==> src/rtl/cmd_control.sv <==
// Command-path control: frames a host command, runs the strobe/ack handshake with the
// CMD physical layer, times out missing responses and checks the 48-bit response.
module cmd_control #(
    parameter int TIMEOUT_CYCLES = 64
) (
    input  logic        sd_clock,
    input  logic        reset,
    input  logic        new_command,
    input  logic [5:0]  cmd_index,
    input  logic [31:0] cmd_argument,
    input  logic        no_response_req,
    input  logic        phy_complete,
    input  logic [47:0] phy_response,
    output logic [39:0] cmd_to_send,
    output logic        strobe_out,
    output logic        ack_out,
    output logic        idle_out,
    output logic        no_response_out,
    output logic        busy,
    output logic        command_complete,
    output logic [31:0] response_out,
    output logic        timeout_error,
    output logic        index_error,
    output logic        crc_error,
    output logic        end_bit_error
);

    typedef enum logic [2:0] {S_IDLE, S_LOAD, S_WAIT, S_CHECK, S_DONE} state_t;

    state_t      state_q, state_d;
    logic [39:0] cmd_q, cmd_d;
    logic        nores_q, nores_d;
    logic [15:0] timer_q, timer_d;
    logic [47:0] resp_q, resp_d;
    logic [39:0] shift_q, shift_d;
    logic [5:0]  cnt_q, cnt_d;
    logic [6:0]  crc_q, crc_d;
    logic [31:0] rsp_out_q, rsp_out_d;
    logic        tmo_q, tmo_d;
    logic        idx_err_q, idx_err_d;
    logic        crc_err_q, crc_err_d;
    logic        end_err_q, end_err_d;
    logic        ack_q, ack_d;
    logic        cmpl_q, cmpl_d;
    logic [6:0]  crc_next;
    logic        timer_exp;

    function automatic logic [6:0] crc7_step(input logic [6:0] crc, input logic din);
        logic fb;
        fb = crc[6] ^ din;
        return {crc[5:0], 1'b0} ^ (fb ? 7'h09 : 7'h00);
    endfunction

    assign crc_next  = crc7_step(crc_q, shift_q[39]);
    assign timer_exp = (timer_q == 16'(TIMEOUT_CYCLES - 1));

    always_ff @(posedge sd_clock or negedge reset) begin
        if (!reset) begin
            state_q   <= S_IDLE;
            cmd_q     <= '0;
            nores_q   <= 1'b0;
            timer_q   <= '0;
            resp_q    <= '0;
            shift_q   <= '0;
            cnt_q     <= '0;
            crc_q     <= '0;
            rsp_out_q <= '0;
            tmo_q     <= 1'b0;
            idx_err_q <= 1'b0;
            crc_err_q <= 1'b0;
            end_err_q <= 1'b0;
            ack_q     <= 1'b0;
            cmpl_q    <= 1'b0;
        end else begin
            state_q   <= state_d;
            cmd_q     <= cmd_d;
            nores_q   <= nores_d;
            timer_q   <= timer_d;
            resp_q    <= resp_d;
            shift_q   <= shift_d;
            cnt_q     <= cnt_d;
            crc_q     <= crc_d;
            rsp_out_q <= rsp_out_d;
            tmo_q     <= tmo_d;
            idx_err_q <= idx_err_d;
            crc_err_q <= crc_err_d;
            end_err_q <= end_err_d;
            ack_q     <= ack_d;
            cmpl_q    <= cmpl_d;
        end
    end

    always_comb begin
        state_d   = state_q;
        cmd_d     = cmd_q;
        nores_d   = nores_q;
        timer_d   = timer_q;
        resp_d    = resp_q;
        shift_d   = shift_q;
        cnt_d     = cnt_q;
        crc_d     = crc_q;
        rsp_out_d = rsp_out_q;
        tmo_d     = tmo_q;
        idx_err_d = idx_err_q;
        crc_err_d = crc_err_q;
        end_err_d = end_err_q;
        ack_d     = 1'b0;
        cmpl_d    = 1'b0;
        case (state_q)
            S_IDLE: begin
                if (new_command) begin
                    cmd_d     = {2'b01, cmd_index, cmd_argument};
                    nores_d   = no_response_req;
                    rsp_out_d = '0;
                    tmo_d     = 1'b0;
                    idx_err_d = 1'b0;
                    crc_err_d = 1'b0;
                    end_err_d = 1'b0;
                    state_d   = S_LOAD;
                end
            end
            S_LOAD: begin
                timer_d = '0;
                state_d = S_WAIT;
            end
            S_WAIT: begin
                // A completion in the limit cycle takes priority over the timeout
                if (phy_complete) begin
                    ack_d   = 1'b1;
                    resp_d  = phy_response;
                    shift_d = phy_response[47:8];
                    crc_d   = '0;
                    cnt_d   = '0;
                    state_d = nores_q ? S_DONE : S_CHECK;
                end else if (timer_exp) begin
                    ack_d   = 1'b1;
                    tmo_d   = 1'b1;
                    state_d = S_DONE;
                end else begin
                    timer_d = timer_q + 16'd1;
                end
            end
            S_CHECK: begin
                crc_d   = crc_next;
                shift_d = {shift_q[38:0], 1'b0};
                cnt_d   = cnt_q + 6'd1;
                if (cnt_q == 6'd39) begin
                    crc_err_d = (crc_next != resp_q[7:1]);
                    idx_err_d = resp_q[47] | resp_q[46] | (resp_q[45:40] != cmd_q[37:32]);
                    end_err_d = ~resp_q[0];
                    rsp_out_d = resp_q[39:8];
                    state_d   = S_DONE;
                end
            end
            S_DONE: begin
                cmpl_d  = 1'b1;
                state_d = S_IDLE;
            end
            default: state_d = S_IDLE;
        endcase
    end

    assign cmd_to_send      = cmd_q;
    assign strobe_out       = (state_q == S_WAIT);
    assign ack_out          = ack_q;
    assign idle_out         = (state_q == S_IDLE);
    assign busy             = (state_q != S_IDLE);
    assign no_response_out  = nores_q;
    assign command_complete = cmpl_q;
    assign response_out     = rsp_out_q;
    assign timeout_error    = tmo_q;
    assign index_error      = idx_err_q;
    assign crc_error        = crc_err_q;
    assign end_bit_error    = end_err_q;

endmodule
==> config.mk <==
export PLATFORM = ihp-sg13g2
export DESIGN_NAME = cmd_control
export DESIGN_NICKNAME = d
export VERILOG_FILES = /design/src/rtl/cmd_control.sv
export SDC_FILE = /design/constraint.sdc
export NUM_CORES = 1
export LEC_CHECK = 0
export BUFFER_PORTS_ARGS = -buffer_cell sg13g2_buf_2
export CAP_MARGIN = 10
export CORE_AREA = 17 17 205 208
export DETAILED_ROUTE_END_ITERATION = 12
export DIE_AREA = 0 0 222 225
export PLACE_DENSITY = 0.67
export SYNTH_ARGS = -nofsm -noshare
export SYNTH_HDL_FRONTEND = slang
export SYNTH_SLANG_ARGS = --single-unit
==> constraint.sdc <==
create_clock -name sd_clock -period 2.5 [get_ports sd_clock]
set_clock_uncertainty 0.15 [all_clocks]
set_input_delay 0.5 -clock sd_clock [delete_from_list [all_inputs] [get_ports sd_clock]]
set_output_delay 0.5 -clock sd_clock [all_outputs]
set_load 0.02 [all_outputs]
==> results.toml, run 1 <==
[logic_synthesis]
synthMuxAreaShare = 0.1016
synth_cells = 769
yosys.area_share.simple = 0.1054
synth_compound_area_frac = 0.1210
syn_nets = 860
yosys.area_share.xor_xnor = 0.01847
synth_comb_area_leader = "compound AO/OA/AOI/OAI gates"
synth_cell_types = 31
synth_warnings = 1
ys_seq_area_frac = 0.6170
syn_area_per_cell_um2 = 20.45
ys_seq_elements = 198
syn_area_um2 = 15720

[global_route]
first_global_vias = 6792
grt_max_degree = 17
antenna_found_initial = 0
overflow = 0
grt_pass1_wl_um = 45540
gr-usage-all-layers = 0.07641

[timing]
fmaxAchievable_mhz = 493.8
setup_viol = 0
finalSetupTns_ps = 0
worst_pin_slew_ps = 353.9
rsz0062_at_grt = "no"
fin_crit_ps = 2025
final.setup.worst_slack_ps = 475.0
finalHoldViolations = 0
slew_violations = 0
period_share = 0.8100
whs_ps = 127.6
drv_fanout = 1
max_slew_margin = 0.8589

[critical_path]
cp_cell_sequence = "nand2b_1, buf_1, buf_1, nor2_1, buf_2"
cp.required_ps = 1850
critical-path-slowest-cell = "dfrbpq_1"
arrival_ps = 1370
crit-reg2reg-launch = "state_q[2]$_DFFE_PN0P_"
timing.rr.end = "timer_q[15]$_DFFE_PN0P_"
worstSetupPathType = "flop to output pin"
endpoint_kind = "output pin"
crit_top_cell = "buf_1"
r2r_slack_ps = 730
cpPeakStageDelay_ps = 210
ff2ff_path_depth = 7
cp-start-kind = "flop"
path_max_fanout = 8

[outcome]
status = "finished, violations left"
violations = "fanout limit"

[finish]
fin_util = 0.5404
post_route_cells_drive_above_1_share = 0.2218
fill_cells = 1888
fin_cells = 1046
nets = 1133
register_area_um2 = 9700
syn_to_final_growth_pct = 21.91
layout_common_cells = "dfrbpq_1, buf_2, buf_1, o21ai_1"
multiInputGateArea_um2 = 5449
layout_commonest_cell = "dfrbpq_1"
antenna_cells = 0
final_cell_area_um2 = 19170

[placed_design]
dpl-instance-area_um2 = 17630
dp_slack_ps = 526.6
dp_hpwl_um = 22460
gp_congestion = 0.4790
dp.cells = 991
port-buffer-count = 171

[pwr]
p_per_area_nw_per_um2 = 607.1
ir_drop_v = 0.007945
comb_power_share = 0.209
p_leak_nw = 1152
switchingPower_mw = 2.659
switching_share = 0.2285
seqPwrFrac = 0.547
intPower_mw = 8.976
total_power_mw = 11.64
p_clk_frac = 0.244

[drt]
vias = 6469
routedWlPerCell_um = 27.90
dr.pass1.iters = 4
wl_um = 29190
drtIter0Drc = 243
ant_nets = 0
vias_per_cell = 6.185
drc = 0

[clock_tree]
clkSinkCount = 198
clock_latency_ps = 370
cts_hold_buffers = 0
cts_tree = "done"
clock_path_buffers = 3
cts_setup_buffers = 0
cts-root-buf = "buf_8"
cts_made_buffers = 49
htree_levels = 5
ctsResizeCount = 0
clkTransAtPathRegs_ps = 30

[floorplan]
start_util = 0.4433
die_area_um2 = 49950
placementRows = 50
ios = 173
die_h_um = 225
die_w_um = 222
num_tap_cells = 0
fp.coreArea_um2 = 35470

[min_path]
holdCritStartpoint = "cmd_to_send[38]$_DFFE_PN0P_"
worst_hold_path.num_cells = 1
hold_path_class = "flop to flop"
hold_end = "cmd_to_send[38]$_DFFE_PN0P_"

[flow_run]
maxCapViolations = 0
-- critical path: cells and delay by family, from the launching register on --
kind / cells / cell delay, ps
AND/OR/NAND/NOR: 2 / 280
flip-flops: 1 / 210
buffers and inverters: 3 / 510
-- power by group through the flow --
stage	clock (mW)	combinational (mW)	sequential, mW
after floorplan	0	1.53	6.44
after global placement	0	2.40	6.38
after detailed placement	0	2.45	6.39
after CTS	2.88	2.46	6.37
after global routing	3.01	2.66	6.45
final	2.84	2.44	6.36
-- area by class of cell --
type | instances | share of cell area
repair buffers | 281 | 0.1241
clock inverters | 6 | 0.001704
inverters | 18 | 0.005111
clock buffers | 49 | 0.07847
flip-flops and latches | 198 | 0.5060
tie cells | 1 | 0.0003786
multi-input cells | 493 | 0.2842
-- layer usage --
metal,vias to the layer above,GRT usage,share of wire,wire length (um)
Metal5,-,0,0,0
Metal2,2908,0.1843,0.52,15230
Metal3,113,0.1263,0.46,13400
Metal4,0,0.0001717,0.019,558
Metal1,3448,-,-,-
-- worst max-delay path by stage --
stage,slack (ps),cells past startpoint,start,end
2_1_floorplan,790,7,phy_complete,timer_q[15]$_DFFE_PN0P_
3_3_place_gp,610,9,phy_complete,shift_q[2]$_DFFE_PN0P_
3_5_place_dp,530,9,phy_complete,shift_q[2]$_DFFE_PN0P_
4_1_cts,440,5,state_q[2]$_DFFE_PN0P_,strobe_out
5_1_grt,310,5,state_q[2]$_DFFE_PN0P_,strobe_out
6_report,480,5,state_q[2]$_DFFE_PN0P_,strobe_out
-- cell families (layout without fill, tap and decap cells) --
logic type	count (synthesis)	in the layout
compound gates	190	190
xor+xnor	20	20
buf+inv	77	354
flops	198	198
mux	88	88
other cells	1	1
simple gates	195	195
-- registers in the layout, indices dropped and copies added, names as in the netlist --
name,cells
cnt_q,6
resp_q,48
cmd_to_send,39
state_q,3
shift_q,40
end_bit_error,1
no_response_out,1
timer_q,16
index_error,1
crc_q,7
crc_error,1
command_complete,1
ack_out,1
response_out,32
timeout_error,1
-- Yosys cell counts --
cell type | count | area, um^2
nand4_1 | 4 | 43.55
mux2_1 | 88 | 1597
a22oi_1 | 88 | 954.7
xor2_1 | 10 | 145.2
xnor2_1 | 10 | 145.2
nand2b_1 | 3 | 27.22
tielo | 1 | 7.258
inv_1 | 18 | 97.98
a21oi_1 | 7 | 63.50
dfrbpq_1 | 198 | 9700
a21o_1 | 3 | 38.10
a221oi_1 | 1 | 14.52
buf_1 | 50 | 362.9
nor3_1 | 10 | 90.72
nand3_1 | 19 | 172.4
nand2_1 | 79 | 573.4
nor4_1 | 4 | 43.55
buf_8 | 1 | 23.59
a21oi_2 | 1 | 14.52
and2_1 | 45 | 408.2
and3_1 | 1 | 12.70
buf_2 | 6 | 54.43
buf_4 | 2 | 29.03
or3_1 | 4 | 50.80
and4_1 | 2 | 29.03
nand3b_1 | 1 | 12.70
nor2b_1 | 3 | 27.22
o21ai_1 | 90 | 816.5
nor4_2 | 1 | 21.77
or2_1 | 3 | 27.22
nor2_1 | 16 | 116.1
Power figures use the tool's default switching activity.
==> inputs of run 2 (changes only) <==
==> constraint.sdc (replaced) <==
create_clock -name sd_clock -period 1.9 [get_ports sd_clock]
set_clock_uncertainty 0.15 [all_clocks]
set_input_delay 0.38 -clock sd_clock [delete_from_list [all_inputs] [get_ports sd_clock]]
set_output_delay 0.38 -clock sd_clock [all_outputs]
set_load 0.02 [all_outputs]
==> run 2 against run 1 <==
Compared with the run above:
- the run still ends with fanout limit unresolved
- critical path depth down 1
- non-clock buffer count up 33
- cell area up 2.8%
- sequential power up 32%
- first-iteration DRC count up 39%
- die area unchanged
- register-to-register slack worse by 470 ps
- clock power up 31%
- setup slack worse by 350 ps
- via count up 2.8%
- power up 33%
- utilization up 1.5 points
- critical path type unchanged
- critical endpoint unchanged
- highest routed layer unchanged
==> results.toml, run 2 (synthesis results as in run 1) <==
[pwr]
switchingPower_mw = 3.552
comb_power_share = 0.215
p_leak_nw = 1134
p_clk_frac = 0.242
intPower_mw = 11.87
switching_share = 0.2302
p_per_area_nw_per_um2 = 783.0
seqPwrFrac = 0.543
ir_drop_v = 0.01399

[floorplan]
ios = 173
die_w_um = 222
start_util = 0.4433
fp.coreArea_um2 = 35470
die_h_um = 225
die_area_um2 = 49950
num_tap_cells = 0
placementRows = 50

[drt]
ant_nets = 0
dr.pass1.iters = 4
vias = 6653
routedWlPerCell_um = 27.90
wl_um = 30100
drtIter0Drc = 338
vias_per_cell = 6.166
drc = 0

[min_path]
worst_hold_path.num_cells = 3
hold_path_class = "input pin to flop"
holdCritStartpoint = "phy_response[1]"

[global_route]
antenna_found_initial = 0
first_global_vias = 6932
gr-usage-all-layers = 0.07705
grt_max_degree = 17
grt_pass1_wl_um = 45960
overflow = 0

[clock_tree]
cts_made_buffers = 49
htree_levels = 5
clock_latency_ps = 380
cts_tree = "done"
cts-root-buf = "buf_8"
clkSinkCount = 198
clkTransAtPathRegs_ps = 30
clock_path_buffers = 3

[critical_path]
cp-start-kind = "flop"
crit_end = "strobe_out"
endpoint_kind = "output pin"
crit_start = "state_q[2]$_DFFE_PN0P_"
arrival_ps = 1250
ff2ff_path_depth = 7
r2r_slack_ps = 260
crit-reg2reg-launch = "state_q[0]$_DFFE_PN0P_"
path_max_fanout = 7
worstSetupPathType = "flop to output pin"
timing.rr.end = "response_out[26]$_DFFE_PN0P_"
cp.required_ps = 1370

[finish]
largest_register_ffs = 48
layout_common_cells = "dfrbpq_1, buf_2, buf_1, o21ai_1"
nets = 1166
fin_util = 0.5554
fill_cells = 1854
fin_cells = 1079
max_flop_register = "resp_q"
syn_to_final_growth_pct = 25.29
antenna_cells = 0
post_route_cells_drive_above_1_share = 0.2289
layout_commonest_cell = "dfrbpq_1"

[placed_design]
port-buffer-count = 171
gp_congestion = 0.4803
dp.cells = 1002
dp_hpwl_um = 22760

[timing]
fmaxAchievable_mhz = 562.6
fin_crit_ps = 1778
finalSetupTns_ps = 0
max_slew_margin = 0.8830
rsz0062_at_grt = "no"
drv_fanout = 1
worst_pin_slew_ps = 293.3
slew_violations = 0
setup_viol = 0
finalHoldViolations = 0
period_share = 0.9356

[outcome]
status = "finished, violations left"
violations = "fanout limit"

[flow_run]
maxCapViolations = 0
==> run 2: cell count changes in the layout (fill, tap and decap cells not counted), sizes merged <==
cell / previous run / this run
dlygate4sd3: 0 / 22
buf: 330 / 341
==> run 2: worst min path at each step <==
stage / endpoint / slack, ps
2_1_floorplan: end_bit_error$_DFFE_PN0P_ / 110
3_3_place_gp: end_bit_error$_DFFE_PN0P_ / 120
3_5_place_dp: response_out[13]$_DFFE_PN0P_ / 120
4_1_cts: resp_q[1]$_DFFE_PN0P_ / 6
5_1_grt: cmd_to_send[13]$_DFFE_PN0P_ / 1
6_report: resp_q[1]$_DFFE_PN0P_ / 20
==> run 2: power groups by stage <==
stage | sequential, mW | combinational (mW) | clock [mW]
after floorplan | 8.48 | 2.01 | 0
after global placement | 8.39 | 3.20 | 0
after detailed placement | 8.42 | 3.26 | 0
after CTS | 8.38 | 3.29 | 3.78
after global routing | 8.51 | 3.62 | 3.94
final | 8.38 | 3.31 | 3.73
==> run 2: metal layers <==
layer   wire length [um]  up-vias  GRT usage
Metal1                 -     3503          -
Metal2             16030     3050     0.1861
Metal3             13670      100     0.1272
Metal4               404        0          0
Metal5                 0        -          0
==> run 2: worst max-delay path: stages, from the launching register on <==
cell and delay (ps):
dfrbpq_1 210, nand2b_2 190, buf_1 180, nor2_2 160, buf_2 140
==> run 2: timing repair <==
item	in CTS	in global routing
cloned	0	0
resized for setup	1	1
hold endpoints to repair	0	22
setup endpoints to repair	1	1
hold buffers	0	22
setup buffers	0	0
==> run 2: cell type report <==
type	count	area, um^2	share of cell area
Sequential cell	198	9700	0.4924
Multi-Input combinational cell	493	5458	0.2770
Clock inverter	6	32.66	0.001658
Clock buffer	49	1504	0.07635
Tie cell	1	7.258	0.0003684
Timing Repair Buffer	314	2901	0.1473
Inverter	18	97.98	0.004973
==> run 2: per-stage QoR <==
stage                     instance area (um^2)  hold WS, ps  setup WS, ps  power [mW]
after detailed placement                 17800        123.7         260.6       11.68
final                                    19700        19.65         122.4       15.43
after global placement                   17800        121.7         327.4       11.60
after floorplan                          15720        107.8         311.5       10.49
after global routing                     19700        1.370         40.09       16.07
after CTS                                19340        6.276         44.55       15.45
